<file path="src/rtl/mem_read_arbiter.sv">
// Round-robin arbiter sharing one burst-oriented memory read channel among NUM_REQ requesters.
// One burst outstanding at a time; beats are routed to the owner and the burst length is checked.
module mem_read_arbiter #(
    parameter int NUM_REQ    = 4,
    parameter int ADDR_WIDTH = 26,
    parameter int DATA_WIDTH = 32,
    parameter int LEN_WIDTH  = 4,
    parameter int ID_WIDTH   = 4,
    localparam int GW        = (NUM_REQ > 1) ? $clog2(NUM_REQ) : 1
) (
    input  logic                          clk,
    input  logic                          rst,
    input  logic [NUM_REQ-1:0]            req_arvalid,
    input  logic [NUM_REQ*ADDR_WIDTH-1:0] req_araddr,
    input  logic [NUM_REQ*LEN_WIDTH-1:0]  req_arlen,
    input  logic [NUM_REQ*ID_WIDTH-1:0]   req_arid,
    output logic [NUM_REQ-1:0]            req_arready,
    output logic [NUM_REQ-1:0]            req_rvalid,
    input  logic [NUM_REQ-1:0]            req_rready,
    output logic [DATA_WIDTH-1:0]         req_rdata,
    output logic                          req_rlast,
    output logic                          m_arvalid,
    input  logic                          m_arready,
    output logic [ADDR_WIDTH-1:0]         m_araddr,
    output logic [LEN_WIDTH-1:0]          m_arlen,
    output logic [ID_WIDTH-1:0]           m_arid,
    input  logic                          m_rvalid,
    output logic                          m_rready,
    input  logic [DATA_WIDTH-1:0]         m_rdata,
    input  logic                          m_rlast,
    output logic [GW-1:0]                 grant_id,
    output logic                          busy,
    output logic                          len_err
);

    typedef enum logic [1:0] {
        IDLE = 2'd0,
        ADDR = 2'd1,
        DATA = 2'd2
    } state_t;

    localparam logic [LEN_WIDTH-1:0] BEAT_MAX = {LEN_WIDTH{1'b1}};
    localparam logic [GW-1:0]        LAST_IDX = GW'(NUM_REQ - 1);

    state_t                state_r;
    logic [GW-1:0]         rr_ptr_r;
    logic [GW-1:0]         grant_id_r;
    logic [LEN_WIDTH-1:0]  len_r;
    logic [LEN_WIDTH-1:0]  beat_cnt_r;
    logic                  len_err_r;

    logic [GW-1:0]         pick_s;
    logic [GW-1:0]         cand_s;
    logic                  any_req_s;
    logic [LEN_WIDTH-1:0]  pick_len_s;
    logic                  beat_fire_s;

    // Round-robin pick: scanning downward lets the candidate closest to rr_ptr win last.
    always_comb begin
        pick_s = '0;
        cand_s = '0;
        for (int k = NUM_REQ - 1; k >= 0; k--) begin
            cand_s = GW'((int'(rr_ptr_r) + k) % NUM_REQ);
            pick_s = req_arvalid[cand_s] ? cand_s : pick_s;
        end
    end

    // Request presence and the burst length of the winning requester.
    always_comb begin
        any_req_s  = |req_arvalid;
        pick_len_s = req_arlen[int'(pick_s)*LEN_WIDTH +: LEN_WIDTH];
    end

    // Channel muxing; everything is forced to zero while reset is asserted.
    always_comb begin
        req_arready = '0;
        req_rvalid  = '0;
        req_rdata   = '0;
        req_rlast   = 1'b0;
        m_arvalid   = 1'b0;
        m_araddr    = '0;
        m_arlen     = '0;
        m_arid      = '0;
        m_rready    = 1'b0;
        if (rst) begin
            m_rready = 1'b0;
        end else begin
            case (state_r)
                ADDR: begin
                    m_arvalid               = 1'b1;
                    m_araddr                = req_araddr[int'(grant_id_r)*ADDR_WIDTH +: ADDR_WIDTH];
                    m_arlen                 = req_arlen[int'(grant_id_r)*LEN_WIDTH +: LEN_WIDTH];
                    m_arid                  = req_arid[int'(grant_id_r)*ID_WIDTH +: ID_WIDTH];
                    req_arready[grant_id_r] = m_arready;
                end
                DATA: begin
                    req_rvalid[grant_id_r] = m_rvalid;
                    m_rready               = req_rready[grant_id_r];
                    req_rdata              = m_rdata;
                    req_rlast              = m_rlast;
                end
                default: begin
                    m_arvalid = 1'b0;
                end
            endcase
        end
    end

    // A beat moves only when the memory offers it and the owner accepts it.
    always_comb begin
        beat_fire_s = (state_r == DATA) && m_rvalid && m_rready;
    end

    // Burst sequencing, round-robin pointer and sticky length-error tracking.
    always_ff @(posedge clk) begin
        if (rst) begin
            state_r    <= IDLE;
            rr_ptr_r   <= '0;
            grant_id_r <= '0;
            len_r      <= '0;
            beat_cnt_r <= '0;
            len_err_r  <= 1'b0;
        end else begin
            case (state_r)
                IDLE: begin
                    if (any_req_s) begin
                        grant_id_r <= pick_s;
                        len_r      <= pick_len_s;
                        state_r    <= ADDR;
                    end
                end
                ADDR: begin
                    if (m_arready) begin
                        beat_cnt_r <= '0;
                        rr_ptr_r   <= (grant_id_r == LAST_IDX) ? '0 : grant_id_r + GW'(1);
                        state_r    <= DATA;
                    end
                end
                DATA: begin
                    if (beat_fire_s) begin
                        if (beat_cnt_r != BEAT_MAX) begin
                            beat_cnt_r <= beat_cnt_r + LEN_WIDTH'(1);
                        end
                        if (m_rlast) begin
                            if (beat_cnt_r != len_r) begin
                                len_err_r <= 1'b1;
                            end
                            state_r <= IDLE;
                        end else if (beat_cnt_r >= len_r) begin
                            // Expected last beat already passed without rlast.
                            len_err_r <= 1'b1;
                        end
                    end
                end
                default: begin
                    state_r <= IDLE;
                end
            endcase
        end
    end

    assign grant_id = grant_id_r;
    assign busy     = (state_r != IDLE);
    assign len_err  = len_err_r;

    mem_read_arbiter_chk #(
        .NUM_REQ (NUM_REQ)
    ) u_chk (
        .clk         (clk),
        .rst         (rst),
        .req_arready (req_arready),
        .req_rvalid  (req_rvalid),
        .m_arvalid   (m_arvalid),
        .m_rready    (m_rready),
        .m_rvalid    (m_rvalid),
        .busy        (busy)
    );

endmodule

// Structural invariants of the arbiter outputs.
module mem_read_arbiter_chk #(
    parameter int NUM_REQ = 4
) (
    input logic               clk,
    input logic               rst,
    input logic [NUM_REQ-1:0] req_arready,
    input logic [NUM_REQ-1:0] req_rvalid,
    input logic               m_arvalid,
    input logic               m_rready,
    input logic               m_rvalid,
    input logic               busy
);

    a_arready_onehot: assert property (@(posedge clk) disable iff (rst) $onehot0(req_arready));
    a_rvalid_onehot:  assert property (@(posedge clk) disable iff (rst) $onehot0(req_rvalid));
    a_arvalid_busy:   assert property (@(posedge clk) disable iff (rst) m_arvalid |-> busy);
    a_rready_busy:    assert property (@(posedge clk) disable iff (rst) m_rready |-> busy);
    a_rvalid_src:     assert property (@(posedge clk) disable iff (rst) (|req_rvalid) |-> m_rvalid);

endmodule

</file>
<file path="config.mk">
export PLATFORM = asap7
export DESIGN_NAME = mem_read_arbiter
export DESIGN_NICKNAME = d
export VERILOG_FILES = /design/src/rtl/mem_read_arbiter.sv
export SDC_FILE = /design/constraint.sdc
export NUM_CORES = 1
export LEC_CHECK = 0
export ABC_AREA = 1
export ABC_CLOCK_PERIOD_IN_PS = 396
export BUFFER_PORTS_ARGS = -buffer_cell BUFx2_ASAP7_75t_R
export CORE_AREA = 3 3 13.4 13.6
export CORNER = WC
export CTS_CLUSTER_DIAMETER = 20
export DETAILED_ROUTE_END_ITERATION = 10
export DIE_AREA = 0 0 16.4 16.6
export PLACE_DENSITY = 0.83
export SYNTH_ARGS = -nofsm -noshare
export SYNTH_HDL_FRONTEND = slang
export SYNTH_SLANG_ARGS = --single-unit
</file>
<file path="constraint.sdc">
# times in ps, capacitances in fF
create_clock -name clk -period 396 [get_ports clk]
set_clock_uncertainty 15 [all_clocks]
set_input_delay 0 -clock clk [delete_from_list [all_inputs] [get_ports clk]]
set_output_delay 0 -clock clk [all_outputs]
set_load 2 [all_outputs]
</file>
### Yosys cells after proc, flatten, opt, wreduce, memory -nomap -nowiden

Index checks and enable logic that the tools add are counted.

* flip-flop bits (word level): 15
* output and inout bits: 81
* logic and storage cells: 96

* $add $sub $neg: 5
* multiply operators: 1
* order comparisons: 7
* equality and inequality tests: 11
* shift operators: 4
* multiplexer cells: 47
* bitwise logic cells: 2
* reduce and logical (&&, ||, !) cells: 13

Operator list (number)
* $shiftx 104x8->26: 1
* $mux 32: 2
* $mux 26: 2
* $shiftx 16x5->4: 3
* $mux 4: 11
* $mux 2: 9
* $lt 2x3->1 const B: 5
* $mux 1: 15
* $reduce_and 4->1: 3
* $bmux 1 s2: 5
* $and 4x4->4: 2
* $ne 2x2->1 const B: 4
* $pmux 4 s2: 1
* $mul 2x4->6 const B: 1
* $pmux 2 s3: 1
* $reduce_bool 2->1: 3
* $add 2x1->2 const B: 2
* $add 2x2->2 const B: 2
* $add 4x1->4 const B: 1
* $eq 2x2->1 const B: 2
* $ge 4x4->1: 1
* $ne 2x1->1 const B: 2
* $ne 4x4->1: 1
* $ne 4x4->1 const B: 1
* 7 further kinds: 10

### Logic depth before layout (Yosys ltp)

Gate-level depths: netlist of run 1.

* word-level depth: 8
* gate-level depth with buffers: 12

### Worst setup path after synthesis of run 1

OpenSTA, ideal clock, no wires.

* path kind: reg2reg
* start: register grant_id_r[0] (netlist: grant_id[0])
* end: register beat_cnt_r[0]
* arrival: 414.5 ps
* data required time: 351.2 ps
* slack: -63.2 ps
* stages on the path, launching flop included: 10
* path through: DFFHQNx1 NOR2x1 AO22x1 OA21x2 BUFx3 NAND2x2 AOI21x1 NAND2x2 OAI21x1 NOR2x2

* cells in the longest elaborated chain, start to end: 7

RTL lines
* start, declared: line 47 `logic [GW-1:0] grant_id_r;`
* start signal, assigned: line 127 `grant_id_r <= pick_s;`
* $bmux 1 s2: line 98 `m_rready = req_rready[grant_id_r];`
* $mux 1 (implied by the code): line 98
* $mux 1: line 88 `case (state_r)`
* $mux 1: line 85 `if (rst) begin`
* net m_rready: line 28 `output logic m_rready,`
* $logic_and 1x1->1: line 111 `beat_fire_s = (state_r == DATA) && m_rvalid && m_rready;`
* $ne 2x2->1 (no source line)
* $reduce_and 4->1 (no source line)
* end signal, assigned: line 142 `beat_cnt_r <= beat_cnt_r + LEN_WIDTH'(1);`
* end, declared: line 49 `logic [LEN_WIDTH-1:0] beat_cnt_r;`

The timed path passes the listed nets, and every way through them passes these cells. The select of a mux whose other input is x is not followed.
A chain may end at the register's enable or synchronous reset.

### Worst setup path after layout of run 1

* start: register rr_ptr_r[0]
* end: register len_r[1]

* cells in the longest elaborated chain, start to end: 8
* elaborated cells between the ends (all ways): 16

RTL lines
* start, declared: line 46 `logic [GW-1:0] rr_ptr_r;`
* start signal, assigned: line 135 `rr_ptr_r <= (grant_id_r == LAST_IDX) ? '0 : grant_id_r + GW'(1);`
* $add 2x2->2: line 63 `cand_s = GW'((int'(rr_ptr_r) + k) % NUM_REQ);`
* $bmux 1 s2: line 64 `pick_s = req_arvalid[cand_s] ? cand_s : pick_s;`
* $mux 1 (implied by the code): line 64
* $mux 2 (3 in series): line 64
* $mux 2 *: line 64
* $shiftx 16x5->4 *: line 71 `pick_len_s = req_arlen[int'(pick_s)*LEN_WIDTH +: LEN_WIDTH];`
* end signal, assigned: line 128 `len_r <= pick_len_s;`
* end, declared: line 48 `logic [LEN_WIDTH-1:0] len_r;`

Every way passes the cells marked *; elsewhere a longest branch is shown, timed or not. The select of a mux whose other input is x is not followed.

==> reports/metrics.cfg, run 1 <==
[clocking]
cts.path.max_buffers=2
cts_made_buffers=3
tritoncts=done
clock-sinks=15
clock-root-buffer=BUFx2
clk_latency_ps=67
clk_pin_slew_ps=50
htreeDepth=1

[logic_synthesis]
ys_warn_count=1
ys_seq_area_frac=0.1121
syn_nets=536
syn_inst=355
async_flop_share=0
synth-main-ff-cell=DFFHQNx1
synth_area_um2=39.02
postSynthAreaPerCell_um2=0.1099
synth_cell_types=28
synth-seq-cells=15

[timing]
worst_pin_slew_ps=93.38
fmax_ghz=2.158
rsz0062_at_grt=true
maxSlewHeadroom=0.7082
setup_violations=46
min_period_over_period=1.170
maxSlewViolCount=0
setup_slack_ps=-67.38
hold_viol=0
finalCriticalPeriod_ps=463.4

[floorplan]
die_h_um=16.60
start_util=0.3668
ios=262
die_w_um=16.40
row_count=38
dieArea_um2=272.2
core-area_um2=106.4

[route]
dr.pass1.iters=3
finalWirelength_um=2418
wl_per_cell_um=3.165
antenna_left=0
routed_via_density=7.204
drtIter0Drc=89
via_count=5504
drc=0

[layout]
fillers=460
nets=870
multi_input_area_um2=31.90
final_cell_mix=BUFx2, BUFx6f, AND3x1
final_common_cell=BUFx2
stdcell_area_um2=73.18
drive_gt1_frac=0.6904
antenna_cells=0
area_growth_pct=87.56
regArea_um2=4.374
fin_util=0.6879

[grt]
use_m2=0.1564
grt_pass1_wl_um=3056
grt.total_usage=0.09067
top_usage_layer=M3
use_m3=0.1664
grt_pass1_vias=4852
grt.overflow.total=0
grt_max_degree=50
m4_usage=0.05807

[placement]
place.gp.congestion=0.5525
dpl-instance-area_um2=60.84
io_buffers=261
preCtsSetupSlack_ps=-72.68
dp_hpwl_um=1800

[power]
leakage_nw=1246
ir_drop_v=0.003669
power_mw=0.4524
power_density_nw_per_um2=6183

[critical_path]
required_ps=423
path_class=reg -> reg
cp_max_fo=8
reg2reg_slack_ps=-67
end_kind=register
crit_path_start_kind=register
arrival_ps=490

[run_status]
status=finished, violations left
violations=negative setup slack

[job]
maxCapViolCount=0

[hold_path]
hp-class=in -> reg

-- area by class of cell --
class,instances,area share
multi-input cells,284,0.4359
repair buffers,360,0.4507
inverters,25,0.01753
well taps,76,0.03028
clock buffers,4,0.005778
flip-flops and latches,15,0.05977
-- per-layer routing --
layer	wire [µm]	up-vias
M7	0	-
M6	0	0
M5	302	0
M4	454	189
M3	1031	573
M2	629	2763
M1	-	1979
-- sequential cells by signal, summed over array words and instances (netlist names) --
signal and flops:
beat_cnt_r 4, state_r 2, len_err 1, rr_ptr_r 2
grant_id 2, len_r 4
-- critical path: stages (launching register included) --
cell	delay, ps
DFFHQNx1	98
BUFx6f	42
XOR2x2	61
OAI21x1	21
NAND2x1	22
OAI21x1	36
NOR2x2	52
OAI21x1	27
AOI21x1	23
NOR2x1	21
AOI21x1	18
-- cells by family after synthesis --
family | Yosys count | synth area share
buffers and inverters | 57 | 0.09641
AND/OR/NAND/NOR | 107 | 0.2608
AO/OA/AOI/OAI | 175 | 0.5265
XOR/XNOR | 1 | 0.004111
flip-flops | 15 | 0.1121
-- metrics by stage --
stage / hold WS [ps] / instances / setup TNS (ps)
detailed placement: 31.02 / 693 / -451.4
global route: 4.186 / 764 / -1735
finish: 2.701 / 764 / -1168
floorplan: 4.251 / 355 / -538.2
global placement: 30.67 / 693 / -332.6
CTS: 0.7767 / 745 / -765.6
-- power breakdown --
part | total [mW] | internal [mW] | leakage [nW] | switching [mW]
clock network | 0.0265 | 0.0143 | 7.07 | 0.0121
logic | 0.371 | 0.198 | 1200 | 0.172
registers | 0.0547 | 0.0483 | 40.9 | 0.00634
total | 0.452 | 0.261 | 1250 | 0.190
-- Yosys cell counts, types with 12 or more instances --
cell type | count | area share
AO22x1 | 70 | 0.24
AND3x1 | 49 | 0.11
OA21x2 | 43 | 0.11
BUFx2 | 28 | 0.052
AOI21x1 | 24 | 0.072
NOR2x1 | 22 | 0.049
OAI21x1 | 22 | 0.066
INVx1 | 20 | 0.022
NAND2x1 | 16 | 0.036
DFFHQNx1 | 15 | 0.11
AO21x1 | 12 | 0.027
-- path summary, 6_finish.rpt --
path | startpoint | depth (start not counted) | endpoint
setup / recovery | rr_ptr_r[0] | 10 | len_r[1]
hold / removal | req_arlen[4] | 6 | len_r[0]
setup reg to reg | rr_ptr_r[0] | 10 | len_r[1]
hold reg to reg | beat_cnt_r[3] | 1 | beat_cnt_r[3]
-- what timing repair did --
item                                   in CTS  in global routing
gates cloned                                8                  9
setup buffers                              16                 10
hold buffers                               24                  1
pin swaps                                  50                 45
setup endpoints to repair                  52                 83
endpoints found under the hold margin       9                  1
resized for setup                         135                 68
(Power assumes the default switching activity.)
==> inputs of run 2 (changes only) <==
--- a/config.mk
+++ b/config.mk
@@ -8,11 +8,13 @@
 export ABC_AREA = 1
 export ABC_CLOCK_PERIOD_IN_PS = 396
 export BUFFER_PORTS_ARGS = -buffer_cell BUFx2_ASAP7_75t_R
-export CORE_AREA = 3 3 13.4 13.6
+export CELL_PAD_IN_SITES_DETAIL_PLACEMENT = 0
+export CELL_PAD_IN_SITES_GLOBAL_PLACEMENT = 1
+export CORE_AREA = 3 3 15.6 15.8
 export CORNER = WC
 export CTS_CLUSTER_DIAMETER = 20
 export DETAILED_ROUTE_END_ITERATION = 10
-export DIE_AREA = 0 0 16.4 16.6
+export DIE_AREA = 0 0 18.6 18.8
 export PLACE_DENSITY = 0.83
 export SYNTH_ARGS = -nofsm -noshare
 export SYNTH_HDL_FRONTEND = slang
==> run 2 against run 1 <==
The flow still finishes with violations (negative setup slack). Total power up 3.4%. Combinational power up 3%. Utilization down 21 points. Clock-buffer cell count unchanged. Worst hold slack worse by 2.1 ps. Via count down 4.9%. Register-to-register slack better by 10 ps. Routed wire length down 2.3%. Largest power group unchanged.
==> reports/metrics.cfg, run 2 (synthesized netlist as in run 1, its figures left out) <==
[power]
power_density_nw_per_um2=6343  ; +2.6%
leakage_nw=1211  ; -2.8%
power_mw=0.4679  ; +3.4%
ir_drop_v=0.002068  ; -44%

[timing]
hold_viol=0  ; unchanged
fmax_ghz=2.204  ; +2.1%
min_period_over_period=1.146  ; -0.02437
setup_violations=49  ; +6.5%
maxSlewViolCount=0  ; unchanged
whs_ps=0.5523  ; -2.148 ps
setup_slack_ps=-57.73  ; +9.652 ps
rsz0062_at_grt=true
maxSlewHeadroom=0.6576  ; -0.05059
worst_pin_slew_ps=109.6  ; +16.19 ps
finalCriticalPeriod_ps=453.7  ; -9.652 ps

[run_status]
violations=negative setup slack
status=finished, violations left

[critical_path]
reg2reg_depth=10  ; unchanged
path_class=reg -> out
cp_max_fo=7  ; -1
arrival_ps=439  ; -52 ps
end_kind=output port
required_ps=381  ; -42 ps
crit_path_start_kind=register

[layout]
nets=879  ; +1.0%
stdcell_count=789  ; +3.3%
fin_util=0.4740  ; -0.2139
area_growth_pct=89.05
biggestRegsByFlops=beat_cnt_r: 4 flops, len_r: 4 flops
fillers=816  ; +77%
final_common_cell=BUFx2
antenna_cells=0  ; unchanged
final_cell_mix=BUFx2, BUFx6f, AND3x1
drive_gt1_frac=0.7044  ; +0.01404

[floorplan]
core-area_um2=155.6  ; +46%
dieArea_um2=349.7  ; +28%
start_util=0.2507  ; -0.1160
row_count=46  ; +21%
die_h_um=18.80  ; +13%
ios=262  ; unchanged
die_w_um=18.60  ; +13%

[route]
wl_per_cell_um=2.994  ; -5.4%
drtIter0Drc=93  ; +4.5%
dr.pass1.iters=4  ; +1
finalWirelength_um=2362  ; -2.3%
drc=0  ; unchanged
antenna_left=0  ; unchanged
routed_via_density=6.634  ; -7.9%
via_count=5234  ; -4.9%

[clocking]
clk_latency_ps=72  ; +5 ps
clock-sinks=15  ; unchanged
cts.path.max_buffers=2  ; unchanged
cts_made_buffers=3  ; unchanged
htreeDepth=1  ; unchanged
clock-root-buffer=BUFx4
tritoncts=done
clk_pin_slew_ps=31  ; -20 ps

[grt]
grt.overflow.total=0  ; unchanged
grt_pass1_vias=5142  ; +6.0%
grt_max_degree=50  ; unchanged
grt.total_usage=0.07447  ; -0.01620
grt_pass1_wl_um=3199  ; +4.7%

[placement]
place.gp.congestion=0.5730  ; +3.7%
dp_hpwl_um=1850  ; +2.8%
preCtsSetupSlack_ps=-66.48  ; +6.203 ps
io_buffers=261  ; unchanged
place_inst=710  ; +2.5%

[hold_path]
whs_path_depth=4  ; -2
hp-class=in -> reg

[job]
maxCapViolCount=0  ; unchanged

## run 2: metrics by stage
stage          TNS (ps)  instance area [µm²]
6_report          -2311                73.76
3_5_place_dp      -1007                61.21
5_1_grt           -2974                73.76
3_3_place_gp     -783.8                61.21
2_1_floorplan    -538.2                39.28
4_1_cts           -1960                72.17
## run 2: critical path, cell delays in order (launching register included)
cell,delay (ps)
DFFHQNx1,93
BUFx3,42
BUFx6f,26
AND2x4,37
BUFx6f,32
BUFx6f,28
AO22x2,39
OA21x2,38
BUFx6f,28
## run 2: layout make-up
class,instances,area [µm²],area share
clock buffers,4,0.5103,0.006918
inverters,25,1.254,0.01700
multi-input cells,283,31.81,0.4313
flip-flops and latches,15,4.374,0.05930
well taps,92,2.683,0.03637
repair buffers,370,33.13,0.4491
## run 2: path summary, 6_finish.rpt
path / from / to / slack (ps)
min reg2reg: len_err / len_err / 65
max reg2reg: rr_ptr_r[0] / len_r[3] / -57
min: rst / len_err / 0.6
max: grant_id[0] / m_araddr[3] / -58
## run 2: power by group
part	switching, mW	leakage [nW]	internal [mW]	total [mW]
Sequential	0.00716	40.9	0.0485	0.0557
Combinational	0.171	1160	0.209	0.381
Clock	0.0125	9.19	0.0189	0.0314
Total	0.190	1210	0.276	0.468
## run 2: per-layer routing
layer  global-route usage  share of wire  wire length [µm]  vias up
M7                      0              0                 0        -
M6                      0              0                 0        0
M5                0.05774           0.14               341        2
M4                0.04294           0.15               359      177
M3                 0.1283           0.39               914      423
M2                 0.1415           0.32               745     2636
M1                      -              -                 -     1996
## run 2: what timing repair did
action,4_1_cts,5_1_grt
setup buffers,19,8
gates cloned,15,4
hold endpoints to repair,9,0
hold buffers,36,0
pin swaps,61,42
resized for setup,162,59
setup endpoints to repair,53,89
==> inputs of run 3 (changes only) <==
--- a/config.mk
+++ b/config.mk
@@ -15,7 +15,7 @@
 export CTS_CLUSTER_DIAMETER = 20
 export DETAILED_ROUTE_END_ITERATION = 10
 export DIE_AREA = 0 0 18.6 18.8
-export PLACE_DENSITY = 0.83
+export PLACE_DENSITY_LB_ADDON = 0.08
 export SYNTH_ARGS = -nofsm -noshare
 export SYNTH_HDL_FRONTEND = slang
 export SYNTH_SLANG_ARGS = --single-unit
==> run 3 against run 2 <==
The run ends with negative hold slack, negative setup slack unresolved. Total power fell by 2.7%. Largest power group unchanged. Maximum frequency up 1.2%. Critical path depth up 2. Cell count is 0.38% higher. Via count decreased by 0.65%. Non-clock buffer count rose by 3. First-iteration DRC count down 27%. Sequential power is 1% higher. Utilization up 0.31 points.
==> reports/metrics.cfg, run 3 (synthesized netlist as in run 1, its figures left out) <==
[power]
clkPwrFrac=0.070  ; +0.003
intPower_mw=0.2672  ; -3.3%
power_density_nw_per_um2=6129  ; -3.4%
p_sw_frac=0.4101  ; +0.003190
seqPwrFrac=0.124  ; +0.005
combinationalPowerShare=0.806  ; -0.008
p_sw_mw=0.1866  ; -2.0%
ir_drop_v=0.001573  ; -24%
leakage_nw=1247  ; +2.9%

[clocking]
clock-root-buffer=BUFx4
clock-sinks=15  ; unchanged
clk_latency_ps=73  ; about the same
htreeDepth=1  ; unchanged
cts_made_buffers=3  ; unchanged
clk_pin_slew_ps=33  ; +2 ps
tritoncts=done
cts.path.max_buffers=2  ; unchanged

[timing]
hold_viol=1  ; +1
maxSlewHeadroom=0.5402  ; -0.1174
min_period_over_period=1.132  ; -0.01344
rsz0062_at_grt=true
finalCriticalPeriod_ps=448.4  ; -5.322 ps
whs_ps=-0.8582  ; -1.410 ps
worst_pin_slew_ps=147.1  ; +37.57 ps
setup_violations=47  ; -4.1%
maxSlewViolCount=0  ; unchanged
setup_slack_ps=-52.41  ; +5.322 ps
fmax_ghz=2.230  ; +1.2%

[layout]
antenna_cells=0  ; unchanged
stdcell_area_um2=74.24  ; +0.65%
regArea_um2=4.389  ; +0.33%
multi_input_area_um2=31.81  ; unchanged
final_cell_mix=BUFx2, BUFx6f, AND3x1
final_common_cell=BUFx2
area_growth_pct=90.28
drive_gt1_frac=0.7000  ; -0.004448
fin_util=0.4771  ; +0.003092
nets=882  ; +0.34%
biggestRegsByFlops=beat_cnt_r: 4 flops, len_r: 4 flops
fillers=863  ; +5.8%
stdcell_count=792  ; +0.38%

[route]
finalWirelength_um=2415  ; +2.2%
dr.pass1.iters=4  ; unchanged
wl_m2_um=782  ; +5.0%
via_count=5200  ; -0.65%
route.m4.wl_um=385  ; +7.2%
drtIter0Drc=68  ; -27%
m3WireLength_um=974  ; +6.6%
routed_via_density=6.566  ; -1.0%
drc=0  ; unchanged
wl_per_cell_um=3.049  ; +1.9%
antenna_left=0  ; unchanged

[grt]
grt_pass1_vias=4782  ; -7.0%
grt.total_usage=0.07558  ; +0.001102
grt_max_degree=44  ; -12%
grt_pass1_wl_um=3197  ; about the same
grt.overflow.total=0  ; unchanged

[critical_path]
critPathMaxStageDelay_ps=96  ; +3 ps
cp_max_fo=9  ; +2
cp_slowest_cell=DFFHQNx1
path_cells=BUFx6f > XOR2x2 > OAI21x1 > NAND2x1 > OAI21x1 > NOR2x2 > OAI21x1 > AOI21x1 > NOR2x1 > AOI21x1
arrival_ps=490  ; +52 ps
end_kind=register
path_class=reg -> reg
worst_path_most_repeated_cell=OAI21x1
crit_path_start_kind=register
required_ps=438  ; +57 ps

[placement]
io_buffers=261  ; unchanged
dp_hpwl_um=1932  ; +4.4%
place.gp.congestion=0.5934  ; +3.6%
dpl-instance-area_um2=61.89  ; +1.1%
place_inst=719  ; +1.3%

[run_status]
status=finished, violations left
violations=negative hold slack, negative setup slack

[hold_path]
hp-class=in -> reg

[floorplan]
start_util=0.2507  ; unchanged
ios=262  ; unchanged
core-area_um2=155.6  ; unchanged
row_count=46  ; unchanged
die_w_um=18.60  ; unchanged
die_h_um=18.80  ; unchanged
dieArea_um2=349.7  ; unchanged

[job]
maxCapViolCount=0  ; unchanged

## run 3: through the flow
step                total power, mW  worst slack, ps  setup TNS, ps
finish                       0.4551           -52.41          -1541
global route                 0.4736           -75.65          -2218
CTS                          0.4208           -51.58          -1471
detailed placement           0.3330           -62.42         -500.9
global placement             0.3318           -57.60         -498.6
floorplan                    0.2515           -62.78         -538.2
## run 3: critical path, delay by kind of cell (launching register included)
kind	cells	cell delay, ps
buffers and inverters	1	44
DFF	1	96
and+or+nand+nor	3	94
xor gates and xnor gates	1	60
AOI/OAI and AO/OA	5	119
## run 3: per-layer routing
metal | global-route usage | up-vias
M7 | 0 | -
M6 | 0 | 0
M5 | 0.04354 | 4
M4 | 0.05053 | 163
M3 | 0.1367 | 444
M2 | 0.1429 | 2587
M1 | - | 2002
## run 3: worst paths after layout
path	startpoint	to	slack, ps	depth (start not counted)
max reg2reg	rr_ptr_r[0]	len_r[2]	-52	10
min	m_rvalid	len_err	-0.9	5
min reg2reg	beat_cnt_r[3]	beat_cnt_r[3]	64	1
max	rr_ptr_r[0]	len_r[2]	-52	10
## run 3: power by group through the flow
| stage | Sequential (mW) | Clock, mW | Combinational [mW] |
|---|---|---|---|
| global placement | 0.0584 | 0 | 0.273 |
| finish | 0.0564 | 0.0318 | 0.367 |
| CTS | 0.0562 | 0.0318 | 0.333 |
| global route | 0.0570 | 0.0331 | 0.383 |
| detailed placement | 0.0583 | 0 | 0.275 |
| floorplan | 0.0594 | 0 | 0.192 |
## run 3: repair_timing
| action | in CTS | in global routing |
|---|---|---|
| endpoints found under the setup margin | 54 | 88 |
| hold buffers | 39 | 0 |
| cloned | 5 | 8 |
| pin swaps | 37 | 47 |
| hold endpoints to repair | 10 | 0 |
| setup buffers | 15 | 4 |
| resized for setup | 147 | 65 |
## run 3: final cells by class
cell class	count	area share
Clock buffer	4	0.006874
Inverter	25	0.01709
Multi-Input combinational cell	283	0.4285
Sequential cell	15	0.05911
Tap cell	92	0.03614
Timing Repair Buffer	373	0.4523
